## config.mk

```make
export PLATFORM = ihp-sg13g2
export DESIGN_NAME = fetch_unit
export DESIGN_NICKNAME = d
export VERILOG_FILES = /design/src/rtl/fetch_pkg.sv /design/src/rtl/fetch_queue.sv /design/src/rtl/fetch_unit.sv
export SDC_FILE = /design/constraint.sdc
export NUM_CORES = 1
export LEC_CHECK = 0
export BUFFER_PORTS_ARGS = -buffer_cell sg13g2_buf_4
export CAP_MARGIN = 20
export CORE_UTILIZATION = 59
export DETAILED_ROUTE_END_ITERATION = 16
export HOLD_SLACK_MARGIN = 0.1
export PLACE_DENSITY = 0.81
export SYNTH_ARGS = -nofsm -noshare
export SYNTH_HDL_FRONTEND = slang
export SYNTH_HIERARCHICAL = 1
export SYNTH_SLANG_ARGS = --single-unit
```

## constraint.sdc

```tcl
create_clock -name clk -period 2.2 [get_ports clk]
set_input_delay 0.11 -clock clk [delete_from_list [all_inputs] [get_ports clk]]
set_output_delay 0.11 -clock clk [all_outputs]
set_load 0.01 [all_outputs]
```

## src/rtl/fetch_pkg.sv

```systemverilog
// Shared types and constants for the instruction-fetch slice: queue entry
// layout, datapath width and the default boot address.
package fetch_pkg;

  localparam int XLEN = 32;
  localparam logic [XLEN-1:0] RESET_PC_DEFAULT = 32'h8000_0000;

  typedef struct packed {
    logic [XLEN-1:0] pc;
    logic [XLEN-1:0] instr;
    logic            filled;
  } fetch_entry_t;

  // Sequential fetch address; wraps naturally at 2^32.
  function automatic logic [XLEN-1:0] pc_next(input logic [XLEN-1:0] pc);
    return pc + 32'd4;
  endfunction

endpackage

```

## src/rtl/fetch_queue.sv

```systemverilog
// In-order circular buffer of fetch entries. Entries are allocated at grant,
// filled in grant order as responses return, and popped in order once filled.
module fetch_queue
  import fetch_pkg::*;
#(
  parameter int QDEPTH = 4,
  localparam int PW = $clog2(QDEPTH) + 1
) (
  input  logic            clk,
  input  logic            rst_n,
  input  logic            flush,
  input  logic            alloc_en,
  input  logic [XLEN-1:0] alloc_pc,
  input  logic            fill_en,
  input  logic [XLEN-1:0] fill_instr,
  input  logic            pop_en,
  output logic [PW-1:0]   allocated,
  output logic [PW-1:0]   unreturned,
  output logic            head_valid,
  output logic [XLEN-1:0] head_pc,
  output logic [XLEN-1:0] head_instr
);

  localparam int IW = $clog2(QDEPTH);

  fetch_entry_t entries [QDEPTH];
  fetch_entry_t head;
  logic [PW-1:0] alloc_ptr;
  logic [PW-1:0] fill_ptr;
  logic [PW-1:0] pop_ptr;
  logic          do_fill;
  logic          do_pop;

  // Pointers carry one extra wrap bit so full and empty are distinguishable.
  assign allocated  = alloc_ptr - pop_ptr;
  assign unreturned = alloc_ptr - fill_ptr;
  assign head       = entries[pop_ptr[IW-1:0]];
  assign head_valid = (allocated != '0) && head.filled;
  assign head_pc    = head_valid ? head.pc    : '0;
  assign head_instr = head_valid ? head.instr : '0;

  assign do_fill = fill_en && (unreturned != '0);
  assign do_pop  = pop_en && head_valid;

  always_ff @(posedge clk) begin
    if (!rst_n) begin
      alloc_ptr <= '0;
      fill_ptr  <= '0;
      pop_ptr   <= '0;
      for (int i = 0; i < QDEPTH; i++) entries[i] <= '0;
    end else if (flush) begin
      // Stale filled flags are harmless: allocation clears them on reuse.
      alloc_ptr <= '0;
      fill_ptr  <= '0;
      pop_ptr   <= '0;
    end else begin
      if (alloc_en) begin
        entries[alloc_ptr[IW-1:0]].pc     <= alloc_pc;
        entries[alloc_ptr[IW-1:0]].instr  <= '0;
        entries[alloc_ptr[IW-1:0]].filled <= 1'b0;
        alloc_ptr <= alloc_ptr + PW'(1);
      end
      if (do_fill) begin
        entries[fill_ptr[IW-1:0]].instr  <= fill_instr;
        entries[fill_ptr[IW-1:0]].filled <= 1'b1;
        fill_ptr <= fill_ptr + PW'(1);
      end
      if (do_pop) begin
        pop_ptr <= pop_ptr + PW'(1);
      end
    end
  end

endmodule

```

## src/rtl/fetch_unit.sv

```systemverilog
// Instruction-fetch initiator: owns the PC, issues in-order word requests,
// queues returned words with their PCs and hands them to decode.
module fetch_unit
  import fetch_pkg::*;
#(
  parameter logic [XLEN-1:0] RESET_PC = RESET_PC_DEFAULT,
  parameter int              QDEPTH   = 4
) (
  input  logic            clk,
  input  logic            rst_n,
  input  logic            redirect_valid,
  input  logic [XLEN-1:0] redirect_pc,
  output logic            imem_req,
  output logic [XLEN-1:0] imem_addr,
  input  logic            imem_gnt,
  input  logic            imem_rvalid,
  input  logic [XLEN-1:0] imem_rdata,
  output logic            id_valid,
  output logic [XLEN-1:0] id_pc,
  output logic [XLEN-1:0] id_instr,
  input  logic            id_ready
);

  localparam int PW = $clog2(QDEPTH) + 1;

  // Handshakes: a request transfers when imem_req && imem_gnt; responses
  // return in grant order on imem_rvalid; decode takes the head on
  // id_valid && id_ready. A redirect withdraws any ungranted request.
  logic [XLEN-1:0] pc;
  logic [PW-1:0]   drop_cnt;
  logic [PW-1:0]   allocated;
  logic [PW-1:0]   unreturned;
  logic            grant;
  logic            drop_resp;
  logic            fill_en;
  logic            pop_en;

  assign imem_req  = rst_n && !redirect_valid && (allocated < PW'(QDEPTH));
  assign imem_addr = pc;
  assign grant     = imem_req && imem_gnt;
  assign drop_resp = imem_rvalid && (drop_cnt != '0);
  assign fill_en   = imem_rvalid && (drop_cnt == '0) && !redirect_valid;
  assign pop_en    = id_valid && id_ready && !redirect_valid;

  always_ff @(posedge clk) begin
    if (!rst_n) begin
      pc       <= RESET_PC;
      drop_cnt <= '0;
    end else if (redirect_valid) begin
      // Every response still owed to the old stream must be swallowed,
      // minus the one arriving right now.
      pc       <= redirect_pc;
      drop_cnt <= drop_cnt + unreturned - PW'(imem_rvalid);
    end else begin
      if (grant) pc <= pc_next(pc);
      if (drop_resp) drop_cnt <= drop_cnt - PW'(1);
    end
  end

  fetch_queue #(.QDEPTH(QDEPTH)) u_queue (
    .clk        (clk),
    .rst_n      (rst_n),
    .flush      (redirect_valid),
    .alloc_en   (grant),
    .alloc_pc   (pc),
    .fill_en    (fill_en),
    .fill_instr (imem_rdata),
    .pop_en     (pop_en),
    .allocated  (allocated),
    .unreturned (unreturned),
    .head_valid (id_valid),
    .head_pc    (id_pc),
    .head_instr (id_instr)
  );

endmodule
```

==> flow_metrics.py, run 1 <==
metrics = {
    "route": {
        "route.metal4.wl_um": 1380,
        "wl_per_cell_um": 28.2,
        "firstDrtPassIters": 4,
        "wl_metal3_um": 24500,
        "ant_nets": 0,
        "drc": 0,
        "drt_iter0_markers": 746,
        "wl_metal2_um": 32600,
        "vias": 12100,
        "totalWireLength_um": 58500,
        "via_per_inst": 5.82,
    },
    "placed_design": {
        "dp_hpwl_um": 43300,
        "routabilityCongestion": 0.506,
        "portBuffers": 167,
    },
    "cts": {
        "tritoncts": "built",
        "cts_made_buffers": 48,
        "clock-sinks": 306,
        "cts_root_buf": "buf_8",
        "cts_buffer_depth": 3,
        "insertion_delay_ns": 0.31,
        "path_clk_slew_ns": 0.03,
        "cts_max_level": 3,
    },
    "finish": {
        "n_antenna_cell": 0,
        "final-seq-area_um2": 15000,
        "syn2layout_area_growth_pct": 27.0,
        "multiInputGateArea_um2": 11600,
        "layout-drive-gt1-share": 0.122,
        "fillers": 1861,
        "layout.nets": 2144,
    },
    "die": {
        "tap_cells": 0,
        "num_io_pins": 168,
        "coreArea_um2": 47400,
        "die_y_um": 255,
        "die_area_um2": 65100,
        "rows": 57,
        "die_width_um": 255,
        "start_util": 0.604,
    },
    "logic_synthesis": {
        "synth_cells": 1434,
        "syn_area_per_cell_um2": 19.9,
        "syn-cell-area_um2": 28600,
        "yosysWarnings": 4,
    },
    "critical_path": {
        "critPathArrivalTime_ns": 1.92,
        "start_kind": "register",
        "path_class": "register to output pin",
        "endpoint_kind": "output pin",
        "r2r_start": "u_queue/pop_ptr[0]$_SDFFE_PP0P_",
        "rr_worst_depth": 11,
        "rr_endpoint": "u_queue/entries[2][52]$_SDFFCE_PN0P_",
        "regToRegSetupSlack_ns": 0.33,
        "required_ns": 2.09,
        "cp_max_fo": 8,
    },
    "pwr": {
        "p_per_area_nw_per_um2": 352,
        "finalPower_w": 0.0128,
        "max-vdd-ir-drop_mv": 7.26,
        "total_leakage_power_nw": 965,
    },
    "hold_path": {
        "holdPathStages": 4,
        "hold_class": "primary input to register",
        "holdPathEnd": "imem_addr[1]$_SDFFE_PN0P_",
        "min_from": "redirect_valid",
    },
    "sta": {
        "finalSetupViolations": 0,
        "holdWs_ns": 0.153,
        "timing.fmax_mhz": 492,
        "rsz0062_at_grt": "no",
        "drv_fanout": 0,
        "fin_crit_sh": 0.924,
        "finalHoldViolations": 0,
        "clock-skew-final_ns": 0.00747,
        "drv_slew": 0,
        "fin_crit_ns": 2.03,
        "tns_ns": 0,
        "worstMarginPinSlew_ns": 0.455,
        "slew_headroom": 0.819,
    },
    "grt": {
        "grt_use_total": 0.117,
        "antenna_found_initial": 0,
        "grt_max_degree": 9,
        "grt_pass1_wl_um": 90600,
        "grt_pass1_vias": 12800,
        "overflow": 0,
    },
    "run": {
        "drv_cap": 0,
    },
    "outcome": {
        "outcome": "finished, final reports clean",
    },
}
[worst max-delay path by stage]
stage | from | endpoint | slack (ns) | cells after the start
after global placement | register | u_queue/pop_ptr[0]$_SDFFE_PP0P_ | 0.33 | 7
after global routing | u_queue/alloc_ptr[0]$_SDFFE_PP0P_ | id_pc[5] | 0.03 | 8
after CTS | register | id_pc[3] | 0.05 | 5
after detailed placement | register | u_queue/pop_ptr[0]$_SDFFE_PP0P_ | 0.31 | 7
final | register | id_instr[28] | 0.17 | 5
after floorplan | u_queue/alloc_ptr[0]$_SDFFE_PP0P_ | u_queue/entries[3][52]$_DFFE_PP_ | 0.40 | 17
[metrics by stage]
stage	util	cell area [µm²]	std cells	setup WS, ns
global route	0.767	36300	2074	0.0344
finish	0.767	36300	2074	0.167
CTS	0.767	36300	2072	0.0550
floorplan	-	30800	1738	0.398
global placement	0.700	33200	1956	0.328
detailed placement	0.700	33200	1956	0.306
[sequential cells by signal, indices dropped and copies added, names as in the netlist, named ones only]
name	flops
u_queue/fill_ptr	3
imem_addr	32
u_queue/alloc_ptr	3
drop_cnt	3
u_queue/entries	260
u_queue/pop_ptr	3
[critical path, stage by stage (launching register included)]
cell and delay, ns:
dfrbpq_1 0.35, buf_1 0.36, buf_1 0.38, mux4_1 0.35, nor2b_1 0.09, buf_4 0.08
[layer usage]
layer | vias up | track usage | share of wire
Metal2 | 5580 | 0.304 | 0.56
Metal4 | 0 | 0.00232 | 0.024
Metal3 | 252 | 0.175 | 0.42
Metal1 | 6247 | - | -
Metal5 | - | 0 | 0
[timing repair]
item	in CTS	in global routing
endpoints found under the hold margin	164	0
setup buffers	0	2
hold buffers	66	0
endpoints found under the setup margin	0	43
gates resized for setup	0	4
[power breakdown]
part           switching [W]  internal [W]
Clock                0.00161       0.00300
Combinational       0.000299      0.000239
Sequential         0.0000578       0.00760
Total                0.00197        0.0108
[area by class of cell]
class	instances	share of cell area
sequential	306	0.413
multi-input combinational	895	0.320
timing repair buffer	404	0.133
tie	306	0.0611
clock buffer	50	0.0570
inverter	113	0.0169
[layout by cell type, fill, tap and decap left out, drive strengths merged]
cell type      n
xor2          15
and4           3
nor2          25
buf          388
a21o           2
tiehi        306
dfrbpq       306
nor2b         71
nor4          13
nor3          18
and3           7
and2         140
a22oi         33
nand2b         7
nand3b         3
o21ai        125
a21oi         36
a221oi         2
nand2         36
or3            3
inv          113
or2            3
dlygate4sd3   66
nand4         14
xnor2         21
mux2         139
nand3        111
mux4          65
or4            3
No activity file was read; power rests on OpenSTA's default activity.
==> inputs of run 2 (changes only) <==
--- a/config.mk
+++ b/config.mk
@@ -5,12 +5,14 @@
 export SDC_FILE = /design/constraint.sdc
 export NUM_CORES = 1
 export LEC_CHECK = 0
+export ABC_AREA = 1
 export BUFFER_PORTS_ARGS = -buffer_cell sg13g2_buf_4
 export CAP_MARGIN = 20
-export CORE_UTILIZATION = 59
+export CORE_UTILIZATION = 60
+export CTS_CLUSTER_DIAMETER = 80
 export DETAILED_ROUTE_END_ITERATION = 16
 export HOLD_SLACK_MARGIN = 0.1
-export PLACE_DENSITY = 0.81
+export PLACE_DENSITY = 0.82
 export SYNTH_ARGS = -nofsm -noshare
 export SYNTH_HDL_FRONTEND = slang
 export SYNTH_HIERARCHICAL = 1
==> run 2 against run 1 <==
  * The flow now finishes with violations (setup timing)
  * Final area grew 4.9%
  * Synthesized cell count up 38%
  * Flip-flop and latch count unchanged
  * Global-route usage is 1.2 points higher
  * Clock power is essentially flat
  * Final cell count up 30%
  * Worst setup slack got worse by 0.43 ns
  * Register-to-register slack worse by 0.59 ns
  * Wire length increased by 17%
  * First-iteration DRC count is 70% higher
  * Sequential power about the same
==> flow_metrics.py, run 2 <==
metrics = {
    "route": {
        "wl_metal2_um": 34400,
        "via_per_inst": 5.76,
        "firstDrtPassIters": 5,
        "route.metal4.wl_um": 4660,
        "ant_nets": 0,
        "wl_metal3_um": 29200,
        "drt_iter0_markers": 1267,
        "totalWireLength_um": 68300,
        "vias": 15500,
        "drc": 0,
        "wl_per_cell_um": 25.4,
    },
    "critical_path": {
        "slowest_stage": "nand4_1",
        "path_buf_inv": 1,
        "path_cells": "nand3_1, nor3_2, nand4_1, nor3_2, nand4_1, nor3_2, nand4_1, nor3_2, nand4_1, nor3_2, buf_1, nand3_1, nand2_1, nand2_1, nand2_1, nand2_1",
        "critPathArrivalTime_ns": 2.65,
        "max_stage_delay_ns": 0.23,
        "crit_family": "simple AND/OR/NAND/NOR gates",
        "endpoint_kind": "register",
        "path_class": "register to register",
        "start_kind": "register",
        "cp_max_fo": 3,
        "path_common_cell": "nor3_2",
        "required_ns": 2.39,
        "regToRegSetupSlack_ns": -0.26,
    },
    "cts": {
        "cts_made_buffers": 48,
        "tritoncts": "built",
        "cts_root_buf": "buf_8",
        "cts_max_level": 3,
        "insertion_delay_ns": 0.31,
        "path_clk_slew_ns": 0.03,
        "clock-sinks": 306,
        "cts_buffer_depth": 3,
    },
    "pwr": {
        "cell_internal_pwr_w": 0.0108,
        "max-vdd-ir-drop_mv": 13.8,
        "total_leakage_power_nw": 951,
        "p_per_area_nw_per_um2": 338,
        "p_sw_w": 0.00203,
        "sw_frac_of_total": 0.157,
        "p_seq_frac": 0.594,
        "p_comb_frac": 0.047,
        "clkPwrFrac": 0.359,
    },
    "sta": {
        "fin_crit_ns": 2.46,
        "worstMarginPinSlew_ns": 0.439,
        "clock-skew-final_ns": 0.00638,
        "slew_headroom": 0.825,
        "finalHoldViolations": 0,
        "drv_fanout": 0,
        "fin_crit_sh": 1.12,
        "holdWs_ns": 0.167,
        "setup_ws_ns": -0.259,
        "timing.fmax_mhz": 407,
        "finalSetupViolations": 8,
        "rsz0062_at_grt": "yes",
        "drv_slew": 0,
    },
    "die": {
        "die_y_um": 259,
        "die_area_um2": 67300,
        "start_util": 0.616,
        "coreArea_um2": 49000,
        "num_io_pins": 168,
        "tap_cells": 0,
        "die_width_um": 259,
        "rows": 58,
    },
    "outcome": {
        "outcome": "finished, violations left",
        "violations": "setup timing",
    },
    "finish": {
        "layout_common_cells": "nand2_1 (322), tiehi (306), dfrbpq_1 (302), buf_1 (222), nand3_1 (214)",
        "largest_reg_flops": 260,
        "final_common_cell": "nand2_1",
        "post-route-util": 0.777,
        "fillers": 2041,
        "layout.nets": 2760,
        "syn2layout_area_growth_pct": 26.2,
        "layout-drive-gt1-share": 0.158,
        "n_antenna_cell": 0,
        "regMostFlops": "u_queue/entries",
    },
    "grt": {
        "antenna_found_initial": 0,
        "grt_pass1_vias": 15300,
        "overflow": 0,
        "grt_pass1_wl_um": 105000,
        "grt_max_degree": 9,
        "grt_use_total": 0.129,
    },
    "placed_design": {
        "dp_hpwl_um": 50300,
        "portBuffers": 167,
        "routabilityCongestion": 0.509,
    },
    "logic_synthesis": {
        "yosysWarnings": 4,
        "synth_cells": 1980,
        "syn_area_per_cell_um2": 15.3,
        "syn-cell-area_um2": 30200,
    },
    "hold_path": {
        "hold_class": "primary input to register",
    },
    "run": {
        "drv_cap": 0,
    },
}
==> run 2: cell types whose count changed in the layout (fill, tap and decap cells not counted), moves of 83 or more <==
cell	previous run	this run
nand3_1	111	214
a21oi_1	33	137
o21ai_1	125	208
mux2_1	139	0
nand2_1	36	322
nand2b_1	7	134
and2_1	140	1
nand2_2	0	129
==> run 2: timing repair <==
item                                   in CTS  in global routing
hold buffers                               69                  0
endpoints found under the hold margin     161                  0
setup buffers                              24                 27
resized for setup                           0                 32
pin swaps                                   2                 19
setup endpoints to repair                   6                223
==> run 2: path summary, 6_finish.rpt <==
check / endpoint / cells past startpoint / from
worst max register to register: imem_addr[31]$_SDFFE_PN1P_ / 16 / imem_addr[4]$_SDFFE_PN0P_
worst min-delay path: u_queue/alloc_ptr[2]$_SDFFE_PP0P_ / 5 / rst_n
worst max-delay path: imem_addr[31]$_SDFFE_PN1P_ / 16 / imem_addr[4]$_SDFFE_PN0P_
worst min register to register: u_queue/entries[1][35]$_SDFFCE_PN0P_ / 2 / u_queue/entries[1][35]$_SDFFCE_PN0P_
==> run 2: final cells by class <==
| class | instances | area, µm² | share of cell area |
|---|---|---|---|
| Clock buffer | 50 | 2070 | 0.0544 |
| Tie cell | 306 | 2220 | 0.0583 |
| Sequential cell | 306 | 15000 | 0.394 |
| Multi-Input combinational cell | 1337 | 12100 | 0.317 |
| Inverter | 195 | 1160 | 0.0305 |
| Timing Repair Buffer | 496 | 5560 | 0.146 |
==> run 2: routing by layer <==
layer	global-route usage	up-vias	share of wire
Metal1	-	7794	-
Metal2	0.322	7001	0.50
Metal3	0.200	684	0.43
Metal4	0.00884	8	0.068
Metal5	0	-	0.00097
==> run 2: power groups by stage <==
stage	registers, W	logic (W)	clock network, W
global route	0.00765	0.000655	0.00480
finish	0.00765	0.000603	0.00462
global placement	0.00770	0.000481	0
detailed placement	0.00771	0.000489	0
CTS	0.00764	0.000570	0.00462
floorplan	0.00770	0.000250	0
==> run 2: worst min-delay path, delay by kind of cell <==
| family | cells | cell delay, ns |
|---|---|---|
| AO/OA/AOI/OAI | 2 | 0.09 |
| AND/OR/NAND/NOR | 1 | 0.08 |
| buffers and inverters | 2 | 0.15 |
==> run 2: per-stage QoR <==
| step | total power, W | instance area, µm² | setup TNS (ns) | cells | worst slack, ns |
|---|---|---|---|---|---|
| 6_report | 0.0129 | 38100 | -1.21 | 2690 | -0.259 |
| 3_3_place_gp | 0.00818 | 34500 | -0.00983 | 2527 | -0.00983 |
| 3_5_place_dp | 0.00819 | 34500 | -0.605 | 2527 | -0.152 |
| 2_1_floorplan | 0.00795 | 32400 | 0 | 2284 | 0.145 |
| 5_1_grt | 0.0131 | 38100 | -2.45 | 2690 | -0.396 |
| 4_1_cts | 0.0128 | 37900 | 0 | 2670 | 0.00405 |
==> inputs of run 3 (changes only) <==
--- a/config.mk
+++ b/config.mk
@@ -8,12 +8,11 @@
 export ABC_AREA = 1
 export BUFFER_PORTS_ARGS = -buffer_cell sg13g2_buf_4
 export CAP_MARGIN = 20
-export CORE_UTILIZATION = 60
+export CORE_UTILIZATION = 59
 export CTS_CLUSTER_DIAMETER = 80
 export DETAILED_ROUTE_END_ITERATION = 16
 export HOLD_SLACK_MARGIN = 0.1
 export PLACE_DENSITY = 0.82
 export SYNTH_ARGS = -nofsm -noshare
 export SYNTH_HDL_FRONTEND = slang
-export SYNTH_HIERARCHICAL = 1
 export SYNTH_SLANG_ARGS = --single-unit
==> run 3 against run 2 <==
  * Combinational power decreased by 3%
  * Final area fell by 6.9%
  * Register-to-register slack better by 0.30 ns
  * Synthesized cell count down 11%
  * The flow now finishes without violations
  * Critical path type unchanged
  * Clock power down 1%
  * Non-clock buffer count is 63 lower
  * Area after synthesis down 10%
==> flow_metrics.py, run 3 <==
metrics = {
    "outcome": {
        "outcome": "finished, final reports clean",
    },
    "finish": {
        "post-route-util": 0.783,
        "regMostFlops": "u_queue.entries",
        "multiInputGateArea_um2": 10300,
        "layout_common_cells": "o21ai_1 (338), tiehi (306), dfrbpq_1 (304), nand2_1 (274), buf_1 (183)",
        "n_antenna_cell": 0,
        "syn2layout_area_growth_pct": 30.9,
        "final_common_cell": "o21ai_1",
        "layout-drive-gt1-share": 0.108,
        "final_cells": 2424,
        "largest_reg_flops": 260,
        "final-seq-area_um2": 15000,
        "layout.nets": 2492,
        "fillers": 1858,
    },
    "sta": {
        "worstMarginPinSlew_ns": 0.366,
        "holdWs_ns": 0.118,
        "drv_slew": 0,
        "rsz0062_at_grt": "yes",
        "finalSetupViolations": 0,
        "tns_ns": 0,
        "fin_crit_ns": 2.16,
        "drv_fanout": 0,
        "clock-skew-final_ns": 0.00937,
        "timing.fmax_mhz": 463,
        "slew_headroom": 0.854,
        "fin_crit_sh": 0.983,
        "finalHoldViolations": 0,
    },
    "route": {
        "wl_per_cell_um": 24.7,
        "drc": 0,
        "drt_iter0_markers": 1109,
        "via_per_inst": 5.72,
        "vias": 13900,
        "totalWireLength_um": 60000,
        "firstDrtPassIters": 5,
        "ant_nets": 0,
    },
    "logic_synthesis": {
        "synth_top_area_cell": "dfrbpq_1",
        "syn-cell-area_um2": 27100,
        "netlist-cell-type-count": 24,
        "syn_area_per_cell_um2": 15.4,
        "yosysMostFrequentCell": "o21ai_1",
        "yosysTopAreaCellShare": 0.553,
        "yosys-top-cells-area": "dfrbpq_1 (55%), o21ai_1 (11%), nand2_1 (7.5%)",
        "synth-main-ff-cell": "dfrbpq_1",
        "synth_cells": 1760,
        "synth_common_cells": "o21ai_1 (338), dfrbpq_1 (306), nand2_1 (282), inv_1 (168), a21oi_1 (142)",
        "ys_seq_area_frac": 0.553,
        "ys_ff_latch": 306,
        "yosysWarnings": 1,
    },
    "cts": {
        "cts_buffer_depth": 3,
        "insertion_delay_ns": 0.31,
        "tritoncts": "built",
        "path_clk_slew_ns": 0.02,
        "clock-sinks": 306,
        "cts_root_buf": "buf_8",
        "cts_max_level": 3,
        "cts_made_buffers": 48,
    },
    "grt": {
        "overflow": 0,
        "grt_use_metal2": 0.326,
        "use_metal3": 0.192,
        "grt_use_total": 0.126,
        "antenna_found_initial": 0,
        "grt_max_degree": 9,
        "grt_busiest_layer": "Metal2",
        "grt_pass1_wl_um": 94400,
        "grt_pass1_vias": 14100,
        "use_metal4": 0.00196,
    },
    "critical_path": {
        "path_buf_inv": 3,
        "start_kind": "register",
        "endpoint_kind": "register",
        "path_common_cell": "nor3_2",
        "path_cells": "inv_2, nor3_2, nand4_1, nor3_2, nand4_1, nor3_2, nand4_1, buf_2, nor3_2, nand4_1, nor3_2, buf_2, nand2_2, nand2_2, nand3_1, a21oi_1",
        "critPathArrivalTime_ns": 2.33,
        "slowest_stage": "nand4_1",
        "max_stage_delay_ns": 0.20,
        "required_ns": 2.37,
        "path_class": "register to register",
        "crit_family": "simple AND/OR/NAND/NOR gates",
        "cp_max_fo": 4,
    },
    "pwr": {
        "max-vdd-ir-drop_mv": 13.1,
        "p_per_area_nw_per_um2": 361,
        "total_leakage_power_nw": 866,
        "finalPower_w": 0.0128,
    },
    "die": {
        "die_width_um": 249,
        "coreArea_um2": 45300,
        "die_y_um": 249,
        "die_area_um2": 62200,
        "tap_cells": 0,
        "num_io_pins": 168,
        "start_util": 0.598,
        "rows": 56,
    },
    "placed_design": {
        "routabilityCongestion": 0.529,
        "dp_cells": 2293,
        "dp_hpwl_um": 44300,
        "portBuffers": 167,
    },
    "hold_path": {
        "hold_class": "primary input to register",
    },
    "run": {
        "drv_cap": 0,
    },
}
==> run 3: cells by family after synthesis <==
family	after synthesis	synth area share
AO/OA/AOI/OAI	544	0.189
flip-flops	306	0.553
buffers and inverters	297	0.0688
AND/OR/NAND/NOR	595	0.180
other	1	0.000268
XOR/XNOR	17	0.00910
==> run 3: routing by layer <==
metal / up-vias / routed length, µm / part of all wire
Metal1: 7087 / - / -
Metal2: 6324 / 32200 / 0.54
Metal3: 450 / 25200 / 0.42
Metal4: 0 / 2490 / 0.042
Metal5: - / 0 / 0
==> run 3: worst reg2reg max path: cells and delay by family, from the launching register on <==
family	cells	stage delay, ns
flip-flops	1	0.19
buffers and inverters	3	0.29
AO/OA/AOI/OAI	1	0.09
AND/OR/NAND/NOR	12	1.45
==> run 3: repair_timing <==
item / CTS / global route
hold endpoints to repair: 162 / 0
setup endpoints to repair: 6 / 98
gates resized for setup: 1 / 25
hold buffers: 64 / 0
pin swaps: 4 / 13
setup buffers: 3 / 12
==> run 3: stage by stage <==
stage,instance area [µm²],setup slack [ns]
CTS,35300,0.00594
finish,35500,0.0381
global route,35500,-0.145
global placement,32200,0.0806
floorplan,29300,0.0507
detailed placement,32200,0.0149
==> run 3: final cells by class <==
| cell class | count | area share |
|---|---|---|
| Timing Repair Buffer | 433 | 0.140 |
| Clock inverter | 2 | 0.000358 |
| Inverter | 171 | 0.0266 |
| Sequential cell | 306 | 0.422 |
| Tie cell | 306 | 0.0626 |
| Multi-Input combinational cell | 1156 | 0.290 |
| Clock buffer | 50 | 0.0578 |
==> run 3: path summary, 6_finish.rpt <==
check | to | slack, ns | cells after the start | from
hold reg to reg | u_queue.entries[1][6]$_SDFFCE_PN0P_ | 0.28 | 2 | u_queue.entries[1][6]$_SDFFCE_PN0P_
hold / removal | drop_cnt[2]$_SDFFE_PN0P_ | 0.12 | 3 | imem_rvalid
setup / recovery | imem_addr[28]$_SDFFE_PN0P_ | 0.04 | 16 | imem_addr[4]$_SDFFE_PN0P_
setup reg to reg | imem_addr[28]$_SDFFE_PN0P_ | 0.04 | 16 | imem_addr[4]$_SDFFE_PN0P_
==> run 3: report_power, final <==
part,total [W],internal (W),switching (W)
Sequential,0.00767,0.00763,0.0000439
Combinational,0.000585,0.000239,0.000345
Clock,0.00457,0.00297,0.00160
Total,0.0128,0.0108,0.00199
